## config.mk

```make
export PLATFORM = asap7
export DESIGN_NAME = disposition_mem_arbiter
export DESIGN_NICKNAME = d
export VERILOG_FILES = /design/src/rtl/DataInterface_pkg.sv /design/src/rtl/Disposition_pkg.sv /design/src/rtl/disposition_bundle_fifo.sv /design/src/rtl/disposition_mem_arbiter.sv
export SDC_FILE = /design/constraint.sdc
export NUM_CORES = 1
export LEC_CHECK = 0
export ABC_AREA = 1
export BUFFER_PORTS_ARGS = -buffer_cell BUFx2_ASAP7_75t_R
export CAP_MARGIN = 20
export CORE_ASPECT_RATIO = 1.5
export CORE_MARGIN = 2.5
export CORE_UTILIZATION = 25
export CORNER = TC
export DETAILED_ROUTE_END_ITERATION = 7
export GPL_TIMING_DRIVEN = 0
export HOLD_SLACK_MARGIN = 12.0
export PLACE_DENSITY = 0.46
export SLEW_MARGIN = 20
export SYNTH_ARGS = -nofsm -noshare
export SYNTH_HDL_FRONTEND = slang
export SYNTH_SLANG_ARGS = --single-unit
```

## constraint.sdc

```tcl
# times in ps, capacitances in fF
create_clock -name clk -period 730 [get_ports clk]
set_input_delay 146 -clock clk [delete_from_list [all_inputs] [get_ports clk]]
set_output_delay 146 -clock clk [all_outputs]
set_load 10 [all_outputs]
```

## src/rtl/DataInterface_pkg.sv

```systemverilog
// DataInterface_pkg: request structures exchanged between the disposition stage and the memory side.
package DataInterface_pkg;
    localparam int ADDR_W = 32;
    localparam int DATA_W = 32;
    localparam int WHO_W  = 8;

    typedef struct packed {
        logic              valid;
        logic [WHO_W-1:0]  who;
        logic [ADDR_W-1:0] address;
    } read_request_t;

    typedef struct packed {
        logic              valid;
        logic [WHO_W-1:0]  who;
        logic [ADDR_W-1:0] address;
        logic [DATA_W-1:0] data;
    } write_request_t;
endpackage

```

## src/rtl/Disposition_pkg.sv

```systemverilog
// Disposition_pkg: slot codes, arbiter states, the buffered bundle and helpers that pick/format slots.
package Disposition_pkg;
    import DataInterface_pkg::*;

    typedef enum logic [1:0] {
        SLOT_NONE = 2'b00,
        SLOT_R1   = 2'b01,
        SLOT_R2   = 2'b10,
        SLOT_W    = 2'b11
    } slot_e;

    typedef enum logic [1:0] {IDLE, ISSUE_R1, ISSUE_R2, ISSUE_W} state_e;

    typedef struct packed {
        read_request_t  r1;
        read_request_t  r2;
        write_request_t w;
    } bundle_t;

    typedef struct packed {
        logic              valid;
        logic              write;
        slot_e             slot;
        logic [WHO_W-1:0]  who;
        logic [ADDR_W-1:0] address;
        logic [DATA_W-1:0] data;
    } mem_req_t;

    // First valid slot strictly after `from`; IDLE as `from` means start of the bundle.
    function automatic state_e first_slot(bundle_t b, state_e from);
        if (from == IDLE && b.r1.valid) return ISSUE_R1;
        if ((from == IDLE || from == ISSUE_R1) && b.r2.valid) return ISSUE_R2;
        if (from != ISSUE_W && b.w.valid) return ISSUE_W;
        return IDLE;
    endfunction

    function automatic mem_req_t make_req(bundle_t b, state_e s);
        mem_req_t r;
        r.valid   = s != IDLE;
        r.write   = s == ISSUE_W;
        r.slot    = s == ISSUE_R1 ? SLOT_R1 : s == ISSUE_R2 ? SLOT_R2 : s == ISSUE_W ? SLOT_W : SLOT_NONE;
        r.who     = s == ISSUE_R1 ? b.r1.who : s == ISSUE_R2 ? b.r2.who : s == ISSUE_W ? b.w.who : '0;
        r.address = s == ISSUE_R1 ? b.r1.address : s == ISSUE_R2 ? b.r2.address : s == ISSUE_W ? b.w.address : '0;
        r.data    = s == ISSUE_W ? b.w.data : '0;
        return r;
    endfunction
endpackage

```

## src/rtl/disposition_bundle_fifo.sv

```systemverilog
// disposition_bundle_fifo: circular bundle buffer exposing the head and the entry behind it.
module disposition_bundle_fifo
    import Disposition_pkg::*;
#(
    parameter int DEPTH = 2
) (
    input  logic    clk,
    input  logic    rst,
    input  logic    push,
    input  logic    pop,
    input  bundle_t din,
    output bundle_t head,
    output bundle_t nxt,
    output logic    full,
    output logic    empty,
    output logic    has_next
);
    localparam int PW = $clog2(DEPTH);

    bundle_t       mem_q [DEPTH];
    logic [PW-1:0] rd_q, rd_d, wr_q, wr_d;
    logic [PW:0]   cnt_q, cnt_d;

    always_comb begin
        rd_d  = rd_q + PW'(pop);
        wr_d  = wr_q + PW'(push);
        cnt_d = cnt_q + (PW+1)'(push) - (PW+1)'(pop);
    end

    always_ff @(posedge clk) begin
        if (rst) begin
            rd_q  <= '0;
            wr_q  <= '0;
            cnt_q <= '0;
        end else begin
            rd_q  <= rd_d;
            wr_q  <= wr_d;
            cnt_q <= cnt_d;
        end
    end

    always_ff @(posedge clk) begin
        if (push) mem_q[wr_q] <= din;
    end

    assign head     = mem_q[rd_q];
    assign nxt      = mem_q[rd_q + PW'(1)];
    assign full     = cnt_q == (PW+1)'(DEPTH);
    assign empty    = cnt_q == '0;
    assign has_next = cnt_q > (PW+1)'(1);
endmodule

```

## src/rtl/disposition_mem_arbiter.sv

```systemverilog
// disposition_mem_arbiter: buffers request bundles and issues their valid slots to memory
// one at a time, reads before the write, with registered request outputs.
module disposition_mem_arbiter
    import DataInterface_pkg::*;
    import Disposition_pkg::*;
#(
    parameter int DEPTH = 2,
    parameter int ID_W  = 8
) (
    input  logic               clk,
    input  logic               rst,
    input  read_request_t      read1,
    input  read_request_t      read2,
    input  write_request_t     write,
    output logic               stall,
    output logic               mem_req_valid,
    input  logic               mem_req_ready,
    output logic               mem_req_write,
    output logic [ADDR_W-1:0]  mem_req_address,
    output logic [DATA_W-1:0]  mem_req_data,
    output logic [ID_W+1:0]    mem_req_tag,
    output logic               overflow
);
    bundle_t  din, head, nxt, src;
    logic     any_valid, full, empty, has_next, push, pop, overflow_q, overflow_d;
    state_e   state_q, state_d;
    mem_req_t req_q, req_d;

    assign din       = '{r1: read1, r2: read2, w: write};
    assign any_valid = read1.valid | read2.valid | write.valid;
    assign push      = any_valid & ~full;

    disposition_bundle_fifo #(.DEPTH(DEPTH)) u_fifo (
        .clk      (clk),
        .rst      (rst),
        .push     (push),
        .pop      (pop),
        .din      (din),
        .head     (head),
        .nxt      (nxt),
        .full     (full),
        .empty    (empty),
        .has_next (has_next)
    );

    // The head stays in the FIFO until its last slot completes, so it is stable while issuing.
    always_comb begin
        state_d    = state_q;
        src        = head;
        pop        = 1'b0;
        overflow_d = overflow_q | (any_valid & full);
        if (state_q == IDLE) begin
            if (!empty) state_d = first_slot(head, IDLE);
        end else if (mem_req_ready) begin
            state_d = first_slot(head, state_q);
            if (state_d == IDLE) begin
                pop     = 1'b1;
                src     = nxt;
                state_d = has_next ? first_slot(nxt, IDLE) : IDLE;
            end
        end
        req_d = make_req(src, state_d);
    end

    always_ff @(posedge clk) begin
        if (rst) begin
            state_q    <= IDLE;
            req_q      <= '0;
            overflow_q <= 1'b0;
        end else begin
            state_q    <= state_d;
            req_q      <= req_d;
            overflow_q <= overflow_d;
        end
    end

    assign stall           = full;
    assign overflow        = overflow_q;
    assign mem_req_valid   = req_q.valid;
    assign mem_req_write   = req_q.write;
    assign mem_req_address = req_q.address;
    assign mem_req_data    = req_q.data;
    assign mem_req_tag     = {req_q.slot, ID_W'(req_q.who)};
endmodule

```

==> impl_metrics.tcl, run 1 <==
set metrics [dict create \
    ys_warn_count 1 \
    power_frac_clock_pct 14.0 \
    synth_seq_area_share_pct 44.46 \
    cts_tree "built" \
    instances_no_fill 2641 \
    start_util_pct 25.30 \
    cp_slowest_cell "DFFHQNx1" \
    yosysTopAreaCell "DFFHQNx1" \
    drive_gt1_share_pct 20.53 \
    wl_m3_um 3514 \
    period_needed_ps 429.5 \
    crit_chain "INVx3, NOR2x1, OAI21x1, NAND2x2, NOR2x2, NAND2x2, NAND2x1, BUFx3, BUFx3, NOR2x1, OAI21x1, AOI21x1" \
    cp_data_required_time_ps 808 \
    route.detailed.drc 0 \
    core_area_sq_mm 0.001016 \
    syn_to_final_growth_pct 14.53 \
    worstSetupEndpointType "flop" \
    pwr_density_cell_mw_per_mm2 12000 \
    relSlewSlack_pct 67.15 \
    first_iter_violations 201 \
    combPwrFrac_pct 46.7 \
    gp_congestion 0.5592 \
    wl_per_cell_um 2.995 \
    grt_overflow_total 0 \
    insertion_delay_ps 96 \
    m4_length_um 740 \
    status "finished, final reports clean" \
    path_clk_slew_ps 17 \
    worstSetupPathType "reg -> reg" \
    synth_fp_nets 2164 \
    via_count 17740 \
    pin_count 236 \
    grt_pass1_vias 16660 \
    worst_pin_slew_ps 105.1 \
    final_cell_mix "587 x NOR2x1, 392 x DFFHQNx1, 362 x BUFx2" \
    vias_per_cell 6.717 \
    cts_buffer_depth 3 \
    p_sw_share_pct 41.59 \
    final_common_cell "NOR2x1" \
    setup_ws_ps 300.5 \
    rows 144 \
    worstRegToRegCells 12 \
    wl_um 7910 \
    ir_drop_uv 2963 \
    grt_pass1_wl_um 11120 \
    die_w_um 31.18 \
    worstPathArrival_ps 507 \
    finish.net_count 2423 \
    dp_slack_ps 241.5 \
    grt_max_degree 24 \
    hold_class "reg -> reg" \
    p_seq_share_pct 39.3 \
    syn_inst 2006 \
    maxCapViolCount 0 \
    numClockSinks 392 \
    startpoint "u_fifo.rd_q" \
    slew_viol_final 0 \
    min_period_over_period_pct 58.83 \
    syn-cell-area_sq_um 257.1 \
    hpwl_um 6117 \
    critPathCapture "mem_req_address[31]" \
    rr_startpoint "u_fifo.rd_q" \
    start_kind "flop" \
    post_cts_resized 0 \
    die_y_um 44.28 \
    max_freq_mhz 2328 \
    n_antenna_cell 0 \
    placedCellCount 2601 \
    synth-seq-cells 392 \
    ys_types 22 \
    finalSetupTns_ps 0 \
    ant_nets 0 \
    synth_area_per_cell_sq_um 0.1282 \
    synth_top_area_share_pct 44.46 \
    cts_hold_buf 0 \
    report.final.setup_viol 0 \
    p_sw_mw 1.470 \
    cts_setup_buffers 0 \
    dr.pass1.iters 4 \
    cts-root-buf "BUFx8" \
    die_area_sq_mm 0.001381 \
    cts-buffers-inserted 23 \
    route.layer.m2.wl_um 3249 \
    p_int_mw 2.064 \
    power.leakage_nw 237.7 \
    hold_viol_final 0 \
    io_buffer_count 234 \
    worstPathMaxFanout 10 \
    grt_usage_pct 6.693 \
    synthTopCellsByArea "DFFHQNx1 44%, NOR2x1 20%, AO21x1 11%" \
    rrSetupSlack_ps 301 \
    slowest_delay_ps 70 \
    r2r_end "mem_req_address[31]" \
    rsz0062_at_grt "no" \
    h-tree-depth 1 \
    fin_skew_ps 10.25 \
]
[power by group through the flow]
stage / sequential [mW] / clock [mW] / combinational, mW
2_1_floorplan: 1.39 / 0 / 1.39
3_3_place_gp: 1.41 / 0 / 1.65
3_5_place_dp: 1.41 / 0 / 1.66
4_1_cts: 1.39 / 0.506 / 1.67
5_1_grt: 1.40 / 0.524 / 1.74
6_report: 1.39 / 0.496 / 1.65
[metrics by stage]
step	power, mW	hold WS [ps]	util (%)	cell area [sq um]
after floorplan	2.779	51.93	-	257.1
after CTS	3.567	59.69	28.98	294.5
after global routing	3.668	60.35	28.98	294.5
final	3.534	62.60	28.98	294.5
after global placement	3.066	61.28	28.02	284.7
after detailed placement	3.078	61.17	28.02	284.7
[final cells by class]
type,instances,area (sq um)
Sequential cell,392,114.3
Tap cell,361,10.53
Fill cell,4795,721.7
Inverter,146,6.459
Timing Repair Buffer,234,17.06
Clock inverter,5,0.6998
Multi-Input combinational cell,1320,124.4
Buffer,148,11.93
Clock buffer,35,9.069
[metal layers]
metal	vias up	GRT usage [%]	part of all wire, %
M1	6956	-	-
M2	9824	15.32	41
M3	822	12.75	44
M4	137	2.307	9.4
M5	0	2.314	5.1
M6	0	0	0
M7	-	0	0
[flip-flops by register name, indices dropped and copies added (netlist names), 2 cells and up]
signal / count
u_fifo.mem_q: 310
u_fifo.cnt_q: 2
mem_req_tag: 10
mem_req_address: 32
mem_req_data: 32
[kinds of logic after synthesis]
family                 count (synthesis)  synth area share, %
buffers and inverters                294                7.151
AO/OA/AOI/OAI                        610                23.91
flip-flops                           392                44.46
XOR/XNOR                               2               0.1248
AND/OR/NAND/NOR                      708                24.35
[how the worst min path moves through the flow]
stage | from | endpoint | slack, ps | cells after the start
6_report | overflow | overflow | 63 | 1
5_1_grt | read2[9] | u_fifo.mem_q[1][82] | 60 | 2
4_1_cts | write[45] | u_fifo.mem_q[1][45] | 60 | 2
3_5_place_dp | overflow | overflow | 61 | 1
3_3_place_gp | overflow | overflow | 61 | 1
2_1_floorplan | overflow | overflow | 52 | 1
[Yosys cell counts]
master	instances
BUFx4f	3
NOR2x1	587
INVx3	2
BUFx6f	12
NAND3x1	4
BUFx3	9
OA21x2	33
NAND2x2	2
AOI21x1	210
AO21x1	315
NAND2x1	22
OAI21x1	52
INVx2	1
AND2x2	4
NOR2x2	2
INVx1	143
BUFx2	124
NOR3x1	2
OR3x1	1
XOR2x2	2
AND3x1	84
DFFHQNx1	392
[worst max-delay path, delay by kind of cell, from the launching register on]
| family | cells | cell delay [ps] |
|---|---|---|
| AND/OR/NAND/NOR | 6 | 157 |
| buffers and inverters | 3 | 108 |
| AO/OA/AOI/OAI | 3 | 67 |
| flip-flops | 1 | 70 |
Note: power is estimated with default switching activity, not from simulation.
==> run 2, diff against run 1 <==
--- a/config.mk
+++ b/config.mk
@@ -5,7 +5,7 @@
 export SDC_FILE = /design/constraint.sdc
 export NUM_CORES = 1
 export LEC_CHECK = 0
-export ABC_AREA = 1
+export ABC_AREA = 0
 export BUFFER_PORTS_ARGS = -buffer_cell BUFx2_ASAP7_75t_R
 export CAP_MARGIN = 20
 export CORE_ASPECT_RATIO = 1.5
==> constraint.sdc (replaced) <==
# times in ps, capacitances in fF
create_clock -name clk -period 398 [get_ports clk]
set_input_delay 79.6 -clock clk [delete_from_list [all_inputs] [get_ports clk]]
set_output_delay 79.6 -clock clk [all_outputs]
set_load 10 [all_outputs]
==> run 2 against run 1 <==
  * Register-to-register slack lost 290 ps
  * Routed wire length shrank 7.3%
  * Flip-flop and latch count is the same
  * Non-clock buffer count grew 152
  * Fmax grew 11%
  * Critical path type unchanged
  * Largest cell class is now registers
  * Largest power group unchanged
  * Highest routed layer unchanged
==> impl_metrics.tcl, run 2 <==
set metrics [dict create \
    fin_skew_ps 11.38 \
    cp_data_required_time_ps 490 \
    worst_pin_slew_ps 77.40 \
    instances_no_fill 2552 \
    route.layer.m2.wl_um 3043 \
    total_power_mw 6.385 \
    rrSetupSlack_ps 11 \
    syn-cell-area_sq_um 234.8 \
    grt_overflow_total 0 \
    gp_congestion 0.5515 \
    regArea_sq_um 114.3 \
    io_buffer_count 234 \
    yosysTopAreaCell "DFFHQNx1" \
    worstPathMaxFanout 10 \
    die_y_um 42.53 \
    ys_warn_count 1 \
    ir_drop_uv 6182 \
    syn_to_final_growth_pct 21.10 \
    start_kind "flop" \
    holdPathStages 3 \
    r2r_end "mem_req_address[15]" \
    rows 138 \
    dr.pass1.iters 4 \
    worstRegToRegCells 10 \
    cts-buffers-inserted 22 \
    n_fill_cell 4360 \
    synth_top_area_share_pct 48.69 \
    route.detailed.drc 0 \
    finish.net_count 2419 \
    pwr_density_cell_mw_per_mm2 22460 \
    largest_reg_flops 310 \
    top_register "u_fifo.mem_q" \
    slowest_delay_ps 60 \
    finalSetupTns_ps 0 \
    synth_area_per_cell_sq_um 0.1283 \
    wl_m3_um 3408 \
    wl_um 7329 \
    wl_per_cell_um 2.872 \
    rsz0062_at_grt "no" \
    synthArstFlopShare_pct 0 \
    worstSetupEndpointType "flop" \
    period_needed_ps 387.3 \
    ys.flop_type "DFFHQNx1" \
    utilization_pct 30.59 \
    pin_count 236 \
    grt_usage_pct 6.645 \
    multi_input_area_sq_um 100.0 \
    cts_tree "built" \
    hold_class "in -> reg" \
    drive_gt1_share_pct 36.95 \
    maxCapViolCount 0 \
    die_w_um 30.02 \
    worstSetupPathType "reg -> reg" \
    via_count 16960 \
    grt_pass1_vias 15870 \
    hpwl_um 5460 \
    cts_buffer_depth 3 \
    synth_fp_nets 1988 \
    insertion_delay_ps 99 \
    synth_most_common_cell "DFFHQNx1" \
    whs_endpoint "u_fifo.mem_q[0][12]" \
    n_antenna_cell 0 \
    final_common_cell "BUFx2" \
    max_freq_mhz 2582 \
    worstPathArrival_ps 479 \
    status "finished, final reports clean" \
    synth_common_cells "392 x DFFHQNx1, 318 x AO21x1, 313 x NOR2x1" \
    synthTopCellsByArea "DFFHQNx1 49%, AO21x1 12%, NOR2x1 12%" \
    placedCellCount 2340 \
    m4_length_um 646 \
    hold_start "write[12]" \
    h-tree-depth 1 \
    min_period_over_period_pct 97.30 \
    ant_nets 0 \
    final_cell_mix "495 x BUFx2, 392 x DFFHQNx1, 318 x AO21x1" \
    cp_slowest_cell "DFFHQNx1" \
    core_area_sq_um 929.6 \
    power.leakage_nw 244.9 \
    synth-seq-cells 392 \
    rr_startpoint "u_fifo.rd_q" \
    first_iter_violations 328 \
    report.final.setup_viol 0 \
    grt_pass1_wl_um 10300 \
    syn_inst 1830 \
    whs_ps 18.76 \
    relSlewSlack_pct 75.81 \
    start_util_pct 25.26 \
    vias_per_cell 6.646 \
    path_clk_slew_ps 21 \
    hold_viol_final 0 \
    crit_chain "BUFx6f, OA21x2, OR5x1, OA211x2, BUFx6f, BUFx12f, BUFx12f, OR2x2, AO33x2, OA21x2" \
    numClockSinks 392 \
    synth_seq_area_share_pct 48.69 \
    slew_viol_final 0 \
    die_area_sq_mm 0.001277 \
    ys_types 29 \
    grt_max_degree 25 \
    cts-root-buf "BUFx8" \
]
==> run 2: final cells by class <==
cell class / count / share of cell area (%)
inverters: 240 / 3.692
clock buffers: 32 / 3.026
well taps: 276 / 2.831
clock inverters: 7 / 0.4256
multi-input cells: 1071 / 35.18
plain buffers: 126 / 4.108
repair buffers: 408 / 10.53
flip-flops and latches: 392 / 40.21
==> run 2: repair_timing <==
| item | in CTS | in global routing |
|---|---|---|
| setup buffers | 2 | 2 |
| hold buffers | 165 | 3 |
| hold endpoints to repair | 311 | 5 |
| pin swaps | 0 | 1 |
| resized for setup | 27 | 33 |
| gates cloned | 0 | 2 |
| endpoints found under the setup margin | 72 | 63 |
==> run 2: worst max path at each step <==
stage                                    from                  end  slack, ps  cells after the start
after CTS                         u_fifo.rd_q  mem_req_address[23]       -0.4                     11
after floorplan                   u_fifo.rd_q  mem_req_address[24]         29                     11
after global routing              u_fifo.rd_q  mem_req_address[22]          1                     10
after global placement            u_fifo.rd_q     mem_req_data[31]        -10                     10
after detailed placement  u_fifo.mem_q[1][72]     mem_req_data[31]         -9                     10
final                             u_fifo.rd_q  mem_req_address[15]         11                     10
==> run 2: worst max-delay path: cells and delay by family (launching register included) <==
family | cells | cell delay [ps]
AND/OR/NAND/NOR | 2 | 73
flip-flops | 1 | 60
buffers and inverters | 4 | 92
AO/OA/AOI/OAI | 4 | 148
==> run 2: metal layers <==
metal,vias to the layer above,share of wire (%),global-route usage (%)
M1,6708,-,-
M2,9314,42,15.10
M3,815,47,13.40
M4,124,8.8,2.211
M5,0,3.1,1.557
M6,0,0,0
M7,-,0,0
==> run 2: power breakdown <==
group	total, mW	switching (mW)	leakage [nW]	internal (mW)
registers	2.54	0.385	89.4	2.16
logic	2.94	1.58	141	1.36
clock network	0.897	0.431	14.4	0.466
total	6.38	2.40	245	3.99
==> run 2: kinds of logic after synthesis <==
kind of cell | after synthesis | synth area share [%]
buffers and inverters | 367 | 8.757
AO/OA/AOI/OAI | 493 | 20.86
XOR/XNOR | 2 | 0.1366
AND/OR/NAND/NOR | 575 | 21.50
flip-flops | 392 | 48.69
adder cells (fa/ha/maj) | 1 | 0.05589
==> run 2: per-stage QoR <==
stage          instance area [sq um]  setup slack, ps
2_1_floorplan                  234.8            29.44
3_3_place_gp                   259.9           -10.07
3_5_place_dp                   259.9           -9.303
4_1_cts                        282.6          -0.3569
5_1_grt                        284.3            1.265
6_report                       284.3            10.73
